[config.mk]
export PLATFORM = asap7
export DESIGN_NAME = wb_trap_unit
export DESIGN_NICKNAME = d
export VERILOG_FILES = /design/src/rtl/wb_trap_unit.sv
export SDC_FILE = /design/constraint.sdc
export NUM_CORES = 1
export LEC_CHECK = 0
export ABC_AREA = 1
export BUFFER_PORTS_ARGS = -buffer_cell BUFx2_ASAP7_75t_R
export CAP_MARGIN = 20
export CORE_MARGIN = 2
export CORE_UTILIZATION = 62
export CORNER = BC
export DETAILED_ROUTE_END_ITERATION = 8
export GPL_ROUTABILITY_DRIVEN = 0
export PLACE_DENSITY = 0.95
export SLEW_MARGIN = 15
export SYNTH_ARGS = -nofsm -noshare
export SYNTH_HDL_FRONTEND = slang
export SYNTH_SLANG_ARGS = --single-unit
[constraint.sdc]
# times in ps, capacitances in fF
create_clock -name clk -period 540 [get_ports clk]
set_input_delay 54 -clock clk [delete_from_list [all_inputs] [get_ports clk]]
set_output_delay 54 -clock clk [all_outputs]
set_load 2 [all_outputs]
[src/rtl/wb_trap_unit.sv]
// wb_trap_unit: writeback trap generator and machine-mode trap CSR file.
// Define TRAP_TIMER_IRQ_EN to enable the machine-timer interrupt path (mie.MTIE, mip.MTIP).
module wb_trap_unit #(
  parameter int PC_WIDTH = 32
) (
  input  logic                clk,
  input  logic                rst,
  input  logic                wb_valid_i,
  input  logic [PC_WIDTH-1:0] wb_pc_i,
  input  logic                wb_exc_i,
  input  logic [3:0]          wb_exc_cause_i,
  input  logic [31:0]         wb_exc_tval_i,
  input  logic                wb_mret_i,
  input  logic                csr_we_i,
  input  logic [11:0]         csr_addr_i,
  input  logic [31:0]         csr_wdata_i,
  output logic [31:0]         csr_rdata_o,
  input  logic                irq_timer_i,
  output logic                wb_commit_o,
  output logic                wb_trap_o,
  output logic [PC_WIDTH-1:0] wb_trap_handle_pc_o
);
  typedef enum logic {RUN, DRAIN} state_t;
  state_t r_state;
  logic r_mie, r_mpie;
  logic [PC_WIDTH-1:0] r_mtvec, r_mepc;
  logic [31:0] r_mcause, r_mtval;
  logic w_act, w_irq, w_exc, w_int, w_mret, w_vec, w_csr_we;
  logic [31:0] w_mie_rd, w_mip_rd;
  logic [PC_WIDTH-1:0] w_wd;
  assign w_act    = wb_valid_i & (r_state == RUN);
  assign w_exc    = w_act & wb_exc_i;
  assign w_int    = w_act & ~wb_exc_i & w_irq;
  assign w_mret   = w_act & ~wb_exc_i & ~w_irq & wb_mret_i;
  assign w_vec    = w_exc | w_int;
  assign w_csr_we = w_act & csr_we_i & ~wb_trap_o;
  assign w_wd     = PC_WIDTH'(csr_wdata_i);
  assign wb_trap_o           = w_vec | w_mret;
  assign wb_commit_o         = w_act & ~w_vec;
  assign wb_trap_handle_pc_o = w_vec ? {r_mtvec[PC_WIDTH-1:2], 2'b00} : w_mret ? r_mepc : '0;
`ifdef TRAP_TIMER_IRQ_EN
  logic r_mtie, r_mtip;
  assign w_irq    = r_mie & r_mtie & r_mtip;
  assign w_mie_rd = {24'b0, r_mtie, 7'b0};
  assign w_mip_rd = {24'b0, r_mtip, 7'b0};
  always_ff @(posedge clk)
    if (rst) begin
      r_mtie <= 1'b0;
      r_mtip <= 1'b0;
    end else begin
      r_mtip <= irq_timer_i;
      if (w_csr_we && csr_addr_i == 12'h304) r_mtie <= csr_wdata_i[7];
    end
`else
  logic w_unused;
  assign w_unused = irq_timer_i;
  assign w_irq    = 1'b0;
  assign w_mie_rd = '0;
  assign w_mip_rd = '0;
`endif
  assign csr_rdata_o = csr_addr_i == 12'h300 ? {24'b0, r_mpie, 3'b0, r_mie, 3'b0} :
                       csr_addr_i == 12'h304 ? w_mie_rd :
                       csr_addr_i == 12'h305 ? 32'(r_mtvec) :
                       csr_addr_i == 12'h341 ? 32'(r_mepc) :
                       csr_addr_i == 12'h342 ? r_mcause :
                       csr_addr_i == 12'h343 ? r_mtval :
                       csr_addr_i == 12'h344 ? w_mip_rd : 32'h0;
  always_ff @(posedge clk)
    if (rst) begin
      r_state  <= RUN;
      r_mie    <= 1'b0;
      r_mpie   <= 1'b0;
      r_mtvec  <= '0;
      r_mepc   <= '0;
      r_mcause <= '0;
      r_mtval  <= '0;
    end else begin
      r_state <= wb_trap_o ? DRAIN : RUN;
      if (w_vec) begin
        r_mepc   <= wb_pc_i;
        r_mcause <= w_int ? 32'h8000_0007 : {28'b0, wb_exc_cause_i};
        r_mtval  <= w_int ? 32'h0 : wb_exc_tval_i;
        r_mpie   <= r_mie;
        r_mie    <= 1'b0;
      end else if (w_mret) begin
        r_mie  <= r_mpie;
        r_mpie <= 1'b1;
      end else if (w_csr_we) begin
        case (csr_addr_i)
          12'h300: begin
            r_mie  <= csr_wdata_i[3];
            r_mpie <= csr_wdata_i[7];
          end
          12'h305: r_mtvec  <= w_wd;
          12'h341: r_mepc   <= {w_wd[PC_WIDTH-1:2], 2'b00};
          12'h342: r_mcause <= csr_wdata_i;
          12'h343: r_mtval  <= csr_wdata_i;
          default: ;
        endcase
      end
    end
endmodule

==> results_tabular.tex, run 1 <==
\begin{tabular}{lr}
\hline
Metric & Value \\
\hline
\multicolumn{2}{l}{\textbf{Logic synthesis}} \\
Count of different cell masters after synthesis & 26 \\
Synthesized area divided by synthesized cell count & between 0.1 and 0.15 µm² \\
Top cells by area in the synthesized netlist & DFFHQNx1, AOI21x1, OAI21x1 \\
Post-synthesis instance area & 128 µm² \\
Biggest area consumer among synthesized cells & DFFHQNx1 \\
Synth top area share & 29.8\% \\
Count of synthesis-stage warnings from yosys & 1 \\
Yosys reg bits & roughly 130 \\
Post-synthesis instance total & $\sim$1.0k \\
Mapped Nets & 1,143 \\
Sequential fraction of the synthesis area & 29.8\% \\
\multicolumn{2}{l}{\textbf{Finish}} \\
Final instance count without filler cells & about 1.3k \\
Layout Nets & roughly 1.3k \\
Final core occ & just over 70\% \\
Area occupied by multi-input gates & 75.6 µm² \\
Fraction of layout cells with a size suffix above 1 & between 20\% and 30\% \\
Most frequent standard cell in the layout excluding fill and tap cells & AOI21x1 \\
Seq. cell area & 38.2 µm² \\
Most frequent cells in the layout & AOI21x1, BUFx2, INVx1 \\
Final-layout fill cell count & approximately 900 \\
Count of inserted antenna diode cells & 0 \\
Area grow syn2layout & 13.3\% \\
\multicolumn{2}{l}{\textbf{Timing}} \\
Max-slew violation total from the final report & 0 \\
Measured slew at the worst slew-check pin & between 200 and 250 ps \\
Minimum clock period & around 370 ps \\
Worst relative slew slack & 27.6\% \\
Post-route clock period utilization & 69.3\% \\
Number of setup violations in the final report & 0 \\
Fmax & between 2 and 3 GHz \\
Final-report hold violation count & 0 \\
Total Neg Setup Slack & 0 ps \\
Setup skew after layout & about 3.1 ps \\
RSZ-0062 raised after global routing & no \\
\multicolumn{2}{l}{\textbf{Worst setup path}} \\
Maximum net fanout on the critical path & 48 \\
Required time at the worst-slack endpoint & just under 500 ps \\
Critical path type & reg -> out \\
Arrival time at the worst endpoint & 320 ps \\
R2R cell count & 6 \\
Sort of element at the start of the critical path & register \\
Crit path capture type & output pin \\
\multicolumn{2}{l}{\textbf{Clock network}} \\
Root Driver & BUFx4 \\
Insertion delay to the later sink of the worst-skew pair & around 60 ps \\
Resized Gates After CTS & 0 \\
Count of hold buffers inserted by post-cts repair & 0 \\
Setup Buffers After CTS & 0 \\
CTS sink cnt & between 100 and 150 \\
Maximum buffer depth of the clock tree & 2 \\
Clock transition at the register clock pins on the worst setup and hold paths after CTS & about 14 ps \\
CTS buffer count & 17 \\
Clock tree from TritonCTS & built \\
Number of H-tree levels & 4 \\
\multicolumn{2}{l}{\textbf{Global routing}} \\
Remaining Overflow, GRT & 0 \\
Vias in the first global route & roughly 9.2k \\
First-pass GRT wire length & 4890 µm \\
GRT Resource Usage Total & 11.2\% \\
Largest net degree at the start of global routing & 91 \\
\multicolumn{2}{l}{\textbf{Placement}} \\
HPWL after DPL & roughly 2100 µm \\
Port Buffer Count & 183 \\
Number of cells after detailed placement & $\sim$1.2k \\
\multicolumn{2}{l}{\textbf{Pwr}} \\
Switching part of the total power & about a quarter \\
Maximum VDD drop & $\sim$3.2 mV \\
Internal power of the cells & $\sim$0.0008 W \\
Net switching power & around 0.00025 W \\
Share of power burned in combinational logic & a little over an eighth \\
Final Power & approximately 0.0010 W \\
Power density over the cells & a little over 7000 nW/µm² \\
Clock power frac & between 50\% and 60\% \\
Relative contribution of sequential cells to total power & between 30\% and 40\% \\
Static power due to leakage & 86.7 nW \\
\multicolumn{2}{l}{\textbf{Routing}} \\
M4 wire length & between 400 and 500 µm \\
First-iteration detailed-routing DRC count & 175 \\
Final routed wirelength across all metal layers & approximately 3100 µm \\
Number of nets with antenna violations after routing & 0 \\
Top Layer Used & M5 \\
M3 Wirelength & 1520 µm \\
Residual DRC & 0 \\
Iteration count of the initial detailed-routing pass & 4 \\
Vias after detailed routing & between 9k and 10k \\
Wire per inst & $\sim$2.5 µm \\
Wire length on M2 & just over 1000 µm \\
Routed vias/inst & 7.86 \\
\multicolumn{2}{l}{\textbf{Die}} \\
Die area & between 300 and 400 µm² \\
Placeable core region & $\sim$200 µm² \\
Die Ht & about 18 µm \\
Row count & 52 \\
Initial Utilization & 63.7\% \\
Die width & $\sim$18 µm \\
Boundary pin count & between 150 and 200 \\
\multicolumn{2}{l}{\textbf{Flow run}} \\
Maximum capacitance violations & 0 \\
\multicolumn{2}{l}{\textbf{Hold path}} \\
Hold path cells & 3 \\
Class of the tightest hold or removal check & in -> reg \\
\multicolumn{2}{l}{\textbf{Status}} \\
Result of the run & finished clean \\
\hline
\end{tabular}
state kept, by name (all words and copies together), names as in the netlist:
signal / flops
r_mie: 1
r_mcause: 32
r_mpie: 1
r_state: 1
r_mepc: 32
r_mtvec: 32
r_mtval: 32
layer usage:
layer,up-vias,track usage [%]
M7,-,0
M5,0,4.03
M3,804,22.3
M2,5249,24.7
M6,0,0
M1,3709,-
M4,153,3.46
final cells by class:
class | count | share of cell area (%)
clock buffer | 31 | 4.84
inverter | 147 | 4.55
multi-input combinational | 654 | 52.1
sequential | 131 | 26.4
tap | 104 | 2.09
timing repair buffer | 194 | 10.0
metrics by stage:
| stage | cell area (µm²) | setup WS, ps | hold slack, ps |
|---|---|---|---|
| floorplan | 128 | 289 | 35.1 |
| global placement | 138 | 135 | 36.2 |
| detailed placement | 138 | 127 | 36.4 |
| CTS | 145 | 164 | 5.98 |
| global route | 145 | 155 | 4.08 |
| finish | 145 | 166 | 6.81 |
final timing paths:
path | from | end | slack [ps]
setup / recovery | r_state$_SDFF_PP0_ | wb_trap_handle_pc_o[11] | 166
hold / removal | wb_pc_i[27] | r_mepc[27]$_SDFFE_PP0P_ | 7
setup reg to reg | r_state$_SDFF_PP0_ | r_mtval[0]$_SDFFE_PP0P_ | 192
hold reg to reg | r_mtvec[1]$_SDFFE_PP0P_ | r_mtvec[1]$_SDFFE_PP0P_ | 36
cell usage after synthesis:
library cell  count
NAND2x2           5
INVx1           139
BUFx2            58
OAI22x1          30
BUFx3            19
BUFx4             3
AOI21x1         196
INVx3             2
OAI21x1         106
OR4x1             1
OR2x2             1
NOR3x1            7
AND3x1            2
NOR2x2            5
NAND2x1          23
NOR2x1           48
NAND3x1          65
AO21x1          129
AND4x1            1
DFFHQNx1        131
BUFx6f            7
AND2x2            7
INVx2             6
AOI22x1          27
BUFx4f            5
NAND3x2           1
cell families after synthesis:
logic type	after synthesis	synth area share (%)
flip-flops	131	29.8
buffers and inverters	239	11.2
AO/OA/AOI/OAI	488	42.8
AND/OR/NAND/NOR	166	16.1
critical path, cell delays in order, from the launching register on:
cell      delay (ps)
DFFHQNx1          42
AND3x4            46
INVx2             62
BUFx3             48
OAI22x1           20
BUFx2             20
power by group through the flow:
stage                     Clock, W  Sequential, W  Combinational, W
after floorplan                  0       0.000396          0.000103
after global placement           0       0.000397          0.000131
after detailed placement         0       0.000397          0.000133
after CTS                 0.000523       0.000386          0.000134
after global routing      0.000537       0.000386          0.000140
final                     0.000524       0.000386          0.000136
Power figures use the tool's default switching activity.
==> run 2: changes to the inputs <==
Settings changed: CORE_UTILIZATION 62 to 52, PLACE_DENSITY 0.95 to 0.89.
Clock period 540 ps to 325 ps, I/O delays scaled along.
==> results_tabular.tex, run 2 (synthesized netlist as in run 1, its figures left out) <==
\begin{tabular}{lr}
\hline
Metric & Value \\
\hline
\multicolumn{2}{l}{\textbf{Timing}} \\
RSZ-0062 raised after global routing & no (unchanged) \\
Minimum clock period & around 300 ps \\
Total Neg Setup Slack & 0 ps (unchanged) \\
Fmax & 3.35 GHz \\
Measured slew at the worst slew-check pin & 153 ps (was 232 ps) \\
Setup skew after layout & 7.29 ps (was 3.13 ps) \\
Number of setup violations in the final report & 0 (unchanged) \\
Hold\_ws & 0.847 ps (was 6.81 ps) \\
Final-report hold violation count & 0 (unchanged) \\
Max-slew violation total from the final report & 0 (unchanged) \\
Worst relative slew slack & 52.3\% (was 27.6\%) \\
Post-route clock period utilization & just over 90\% \\
\multicolumn{2}{l}{\textbf{Routing}} \\
Number of nets with antenna violations after routing & 0 (unchanged) \\
Iteration count of the initial detailed-routing pass & 4 (unchanged) \\
M4 wire length & 524 µm (was 430 µm) \\
Wire per inst & 2.44 µm (was 2.49 µm) \\
Residual DRC & 0 (unchanged) \\
M3 Wirelength & 1700 µm (was 1520 µm) \\
Vias after detailed routing & 10.8k (was 9,915) \\
First-iteration detailed-routing DRC count & 175 (unchanged) \\
Final routed wirelength across all metal layers & 3490 µm (was 3150 µm) \\
Routed vias/inst & 7.56 (was 7.86) \\
Wire length on M2 & 1140 µm (was 1030 µm) \\
\multicolumn{2}{l}{\textbf{Clock network}} \\
Setup Buffers After CTS & 0 (unchanged) \\
Number of H-tree levels & 4 (unchanged) \\
CTS buffer count & 17 (unchanged) \\
Clock transition at the register clock pins on the worst setup and hold paths after CTS & 14 ps (about the same) \\
Maximum buffer depth of the clock tree & 2 (unchanged) \\
CTS sink cnt & 131 (unchanged) \\
Clock tree from TritonCTS & built (unchanged) \\
Root Driver & BUFx4 (unchanged) \\
Insertion delay to the later sink of the worst-skew pair & 65 ps (was 61 ps) \\
\multicolumn{2}{l}{\textbf{Pwr}} \\
Switching part of the total power & 26.5\% (was 23.8\%) \\
Final Power & 0.00169 W (was 0.00105 W) \\
Share of power burned in combinational logic & 15.7\% (was 13.0\%) \\
Power density over the cells & 10,700 nW/µm² (was 7210 nW/µm²) \\
Internal power of the cells & 0.00124 W (was 0.000797 W) \\
Static power due to leakage & 95.1 nW (was 86.7 nW) \\
Relative contribution of sequential cells to total power & 38.0\% (was 36.9\%) \\
Maximum VDD drop & 4.45 mV (was 3.17 mV) \\
Clock power frac & 46.2\% (was 50.1\%) \\
Net switching power & 0.000447 W (was 0.000249 W) \\
\multicolumn{2}{l}{\textbf{Worst setup path}} \\
CP bufs+invs & 3 (unchanged) \\
Sort of element at the start of the critical path & register (unchanged) \\
Required time at the worst-slack endpoint & 293 ps (was 486 ps) \\
Maximum net fanout on the critical path & 20 (was 48) \\
Crit path max-delay cell type & DFFHQNx1 (was INVx2) \\
Arrival time at the worst endpoint & 266 ps (was 320 ps) \\
Cell type group with the largest total delay on the critical path & buffers and inverters (unchanged) \\
Crit path capture type & output pin (unchanged) \\
Worst stage delay on the critical path & 45 ps (was 62 ps) \\
Cell chain of the critical path & AND3x4, INVx2, BUFx6f, NAND2x1, BUFx2 (was AND3x4, INVx2, BUFx3, OAI22x1, BUFx2) \\
Critical path type & reg -> out (unchanged) \\
\multicolumn{2}{l}{\textbf{Flow run}} \\
Maximum capacitance violations & 0 (unchanged) \\
\multicolumn{2}{l}{\textbf{Global routing}} \\
Remaining Overflow, GRT & 0 (unchanged) \\
GRT Resource Usage Total & 10.7\% (was 11.2\%) \\
Grt M3 use & 22.3\% (about the same) \\
Largest net degree at the start of global routing & 66 (was 91) \\
First-pass GRT wire length & 5340 µm (was 4890 µm) \\
Vias in the first global route & 10.1k (was 9,154) \\
Most utilized layer in the global route result & M2 (unchanged) \\
Global Route M4 Usage & 3.86\% (was 3.46\%) \\
Global-route M2 utilization & 23.2\% (was 24.7\%) \\
\multicolumn{2}{l}{\textbf{Finish}} \\
Count of inserted antenna diode cells & 0 (unchanged) \\
Area grow syn2layout & 22.6\% (was 13.3\%) \\
Final instance count without filler cells & 1,431 (was 1,261) \\
Fraction of layout cells with a size suffix above 1 & 31.5\% (was 22.0\%) \\
Final core occ & 65.3\% (was 72.1\%) \\
Most frequent standard cell in the layout excluding fill and tap cells & BUFx2 (was AOI21x1) \\
Most frequent cells in the layout & BUFx2, AOI21x1, INVx1 (was AOI21x1, BUFx2, INVx1) \\
Layout Nets & 1,423 (was 1,264) \\
\multicolumn{2}{l}{\textbf{Status}} \\
Result of the run & finished clean (unchanged) \\
\multicolumn{2}{l}{\textbf{Die}} \\
Boundary pin count & 185 (unchanged) \\
Row count & 57 (was 52) \\
Die Ht & 19.7 µm (was 18.4 µm) \\
Die width & 19.7 µm (was 18.4 µm) \\
Initial Utilization & 53.3\% (was 63.7\%) \\
Placeable core region & 240 µm² (was 201 µm²) \\
Die area & 388 µm² (was 337 µm²) \\
\multicolumn{2}{l}{\textbf{Hold path}} \\
Class of the tightest hold or removal check & in -> reg (unchanged) \\
\multicolumn{2}{l}{\textbf{Placement}} \\
Number of cells after detailed placement & 1,261 (was 1,230) \\
HPWL after DPL & 2360 µm (was 2140 µm) \\
Port Buffer Count & 183 (unchanged) \\
\hline
\end{tabular}
==> run 2: changes by cell type in the layout (fill, tap and decap cells not counted), sizes merged <==
cell,before,now
BUF,225,378
INV,147,154
==> run 2: layer usage <==
| layer | vias to the layer above | share of wire (%) |
|---|---|---|
| M1 | 4027 | - |
| M3 | 904 | 49 |
| M2 | 5745 | 33 |
| M6 | 0 | 0 |
| M4 | 135 | 15 |
| M7 | - | 0 |
| M5 | 2 | 3.7 |
==> run 2: layout make-up <==
type | count | area, µm²
clock buffer | 25 | 5.57
clock inverter | 7 | 0.598
fill | 1065 | 83.3
inverter | 147 | 6.59
multi-input combinational | 654 | 75.6
sequential | 131 | 38.2
tap | 114 | 3.32
timing repair buffer | 353 | 27.0
==> run 2: final timing paths <==
check	to	cells after the start	slack [ps]	startpoint
hold / removal	r_mepc[20]$_SDFFE_PP0P_	2	0.8	rst
setup reg to reg	r_mtval[13]$_SDFFE_PP0P_	6	63	r_state$_SDFF_PP0_
setup / recovery	wb_trap_o	5	27	r_state$_SDFF_PP0_
hold reg to reg	r_mtvec[1]$_SDFFE_PP0P_	1	37	r_mtvec[1]$_SDFFE_PP0P_
==> run 2: per-stage QoR <==
step / setup slack (ps) / instance area, µm²
final: 26.7 / 157
after global routing: 18.1 / 157
after CTS: 38.0 / 157
after detailed placement: 51.3 / 141
after global placement: 54.5 / 141
after floorplan: 117 / 128
==> run 2: timing repair <==
item                                   CTS  global route
resized for setup                        0             0
endpoints found under the hold margin   96             1
hold buffers                           137             1
==> run 2: power groups by stage <==
stage / clock, W / sequential [W] / combinational, W
finish: 0.000779 / 0.000641 / 0.000265
global route: 0.000797 / 0.000642 / 0.000274
global placement: 0 / 0.000660 / 0.000221
CTS: 0.000776 / 0.000642 / 0.000261
floorplan: 0 / 0.000658 / 0.000170
detailed placement: 0 / 0.000660 / 0.000224
==> run 3: changes to the inputs <==
Settings changed: CELL_PAD_IN_SITES_DETAIL_PLACEMENT set to 1, CELL_PAD_IN_SITES_GLOBAL_PLACEMENT set to 1, CORE_UTILIZATION 52 to 45, CTS_CLUSTER_SIZE set to 25, PLACE_DENSITY 0.89 to 0.93.
Clock period 325 ps to 295 ps, I/O delays scaled along.
==> results_tabular.tex, run 3 (synthesized netlist as in run 1, its figures left out) <==
\begin{tabular}{lr}
\hline
Metric & Value \\
\hline
\multicolumn{2}{l}{\textbf{Clock network}} \\
Root Driver & BUFx4 (unchanged) \\
Number of H-tree levels & 4 (unchanged) \\
Maximum buffer depth of the clock tree & 2 (unchanged) \\
CTS buffer count & 17 (unchanged) \\
Insertion delay to the later sink of the worst-skew pair & 63 ps (was 65 ps) \\
Clock transition at the register clock pins on the worst setup and hold paths after CTS & 12 ps (was 14 ps) \\
Clock tree from TritonCTS & built (unchanged) \\
CTS sink cnt & 131 (unchanged) \\
\multicolumn{2}{l}{\textbf{Status}} \\
Result of the run & finished clean (unchanged) \\
\multicolumn{2}{l}{\textbf{Die}} \\
Initial Utilization & 46.3\% (was 53.3\%) \\
Row count & 61 (was 57) \\
Die area & 435 µm² (was 388 µm²) \\
Boundary pin count & 185 (unchanged) \\
Die width & 20.9 µm (was 19.7 µm) \\
Die Ht & 20.9 µm (was 19.7 µm) \\
Placeable core region & 277 µm² (was 240 µm²) \\
\multicolumn{2}{l}{\textbf{Routing}} \\
Routed vias/inst & 7.64 (was 7.56) \\
First-iteration detailed-routing DRC count & 198 (was 175) \\
Iteration count of the initial detailed-routing pass & 4 (unchanged) \\
Number of nets with antenna violations after routing & 0 (unchanged) \\
Wire per inst & 2.79 µm (was 2.44 µm) \\
Vias after detailed routing & 11.0k (was 10.8k) \\
Residual DRC & 0 (unchanged) \\
Final routed wirelength across all metal layers & 4010 µm (was 3490 µm) \\
\multicolumn{2}{l}{\textbf{Pwr}} \\
Maximum VDD drop & 4.44 mV (was 4.45 mV) \\
Power density over the cells & 11,200 nW/µm² (was 10,700 nW/µm²) \\
Final Power & 0.00174 W (was 0.00169 W) \\
Static power due to leakage & 94.1 nW (was 95.1 nW) \\
\multicolumn{2}{l}{\textbf{Timing}} \\
Total Neg Setup Slack & 0 ps (unchanged) \\
Fmax & 3.57 GHz \\
Measured slew at the worst slew-check pin & 210 ps (was 153 ps) \\
Post-route clock period utilization & 94.9\% \\
RSZ-0062 raised after global routing & no (unchanged) \\
Final-report hold violation count & 0 (unchanged) \\
Setup skew after layout & 5.22 ps (was 7.29 ps) \\
Worst relative slew slack & 34.5\% (was 52.3\%) \\
Number of setup violations in the final report & 0 (unchanged) \\
Minimum clock period & between 200 and 300 ps \\
Max-slew violation total from the final report & 0 (unchanged) \\
\multicolumn{2}{l}{\textbf{Placement}} \\
HPWL after DPL & 2620 µm (was 2360 µm) \\
Port Buffer Count & 183 (unchanged) \\
Dpl cell area & 141 µm² (about the same) \\
\multicolumn{2}{l}{\textbf{Worst setup path}} \\
Crit path capture type & register (was output pin) \\
Critical path type & reg -> reg (was reg -> out) \\
Required time at the worst-slack endpoint & 341 ps (was 293 ps) \\
Maximum net fanout on the critical path & 54 (was 20) \\
Sort of element at the start of the critical path & register (unchanged) \\
Arrival time at the worst endpoint & 326 ps (was 266 ps) \\
\multicolumn{2}{l}{\textbf{Finish}} \\
Final non-filler cell area & 156 µm² (was 157 µm²) \\
Most frequent standard cell in the layout excluding fill and tap cells & BUFx2 (unchanged) \\
Final-layout fill cell count & 2,030 (was 1,065) \\
Area occupied by multi-input gates & 75.6 µm² (unchanged) \\
Fraction of layout cells with a size suffix above 1 & 31.4\% (was 31.5\%) \\
Seq. cell area & 38.2 µm² (unchanged) \\
Layout Nets & 1,420 (was 1,423) \\
Most frequent cells in the layout & BUFx2, AOI21x1, INVx1 (unchanged) \\
Area grow syn2layout & 21.9\% (was 22.6\%) \\
Count of inserted antenna diode cells & 0 (unchanged) \\
\multicolumn{2}{l}{\textbf{Global routing}} \\
Vias in the first global route & 10.7k (was 10.1k) \\
GRT Resource Usage Total & 11.1\% (was 10.7\%) \\
Remaining Overflow, GRT & 0 (unchanged) \\
First-pass GRT wire length & 6080 µm (was 5340 µm) \\
Largest net degree at the start of global routing & 69 (was 66) \\
\multicolumn{2}{l}{\textbf{Flow run}} \\
Maximum capacitance violations & 0 (unchanged) \\
\multicolumn{2}{l}{\textbf{Hold path}} \\
Class of the tightest hold or removal check & in -> reg (unchanged) \\
\hline
\end{tabular}
run 3: worst paths after layout:
check	start	end	slack, ps	depth (start not counted)
hold reg to reg	r_mtvec[1]$_SDFFE_PP0P_	r_mtvec[1]$_SDFFE_PP0P_	37	1
setup / recovery	r_state$_SDFF_PP0_	r_mtval[0]$_SDFFE_PP0P_	15	6
hold / removal	wb_exc_cause_i[0]	r_mcause[0]$_SDFFE_PP0P_	3	5
setup reg to reg	r_state$_SDFF_PP0_	r_mtval[0]$_SDFFE_PP0P_	15	6
run 3: metrics by stage:
step                      hold slack (ps)  utilization, %  worst slack, ps  std cells
after global routing                0.440            56.4             7.22       1436
after global placement               36.2            51.0             42.0       1271
after floorplan                      32.2               -             92.7       1024
after CTS                           0.168            56.4             1.23       1435
after detailed placement             36.6            51.0             38.4       1271
final                                3.32            56.4             14.9       1436
run 3: power breakdown:
group | switching, W | internal [W] | leakage, nW
clock network | 0.000311 | 0.000428 | 4.73
registers | 0.0000152 | 0.000691 | 21.5
logic | 0.000174 | 0.000121 | 67.9
run 3: what timing repair did:
item / CTS / global route
setup endpoints to repair: 0 / 12
hold endpoints to repair: 96 / 1
hold buffers: 132 / 1
resized for setup: 0 / 2
setup buffers: 0 / 0
run 3: worst max-delay path, cell delays in order (launching register included):
cell,delay [ps]
DFFHQNx1,43
AND3x4,31
INVx3,24
OAI21x1,18
BUFx6f,23
AO21x1,43
AOI21x1,9
run 3: final cells by class:
cell class | count | area share (%)
Clock buffer | 23 | 2.80
Inverter | 147 | 4.23
Sequential cell | 131 | 24.5
Timing Repair Buffer | 350 | 17.2
Clock inverter | 9 | 0.523
Tap cell | 122 | 2.28
Multi-Input combinational cell | 654 | 48.4
run 3: metal layers:
layer / wire length (µm) / share of wire, % / vias to the layer above / track usage (%)
M7: 0 / 0 / - / 0
M6: 0 / 0 / 0 / 0
M5: 141 / 3.5 / 0 / 2.53
M4: 487 / 12 / 118 / 4.17
M3: 2050 / 51 / 770 / 24.0
M2: 1340 / 33 / 6059 / 22.8
M1: - / - / 4021 / -
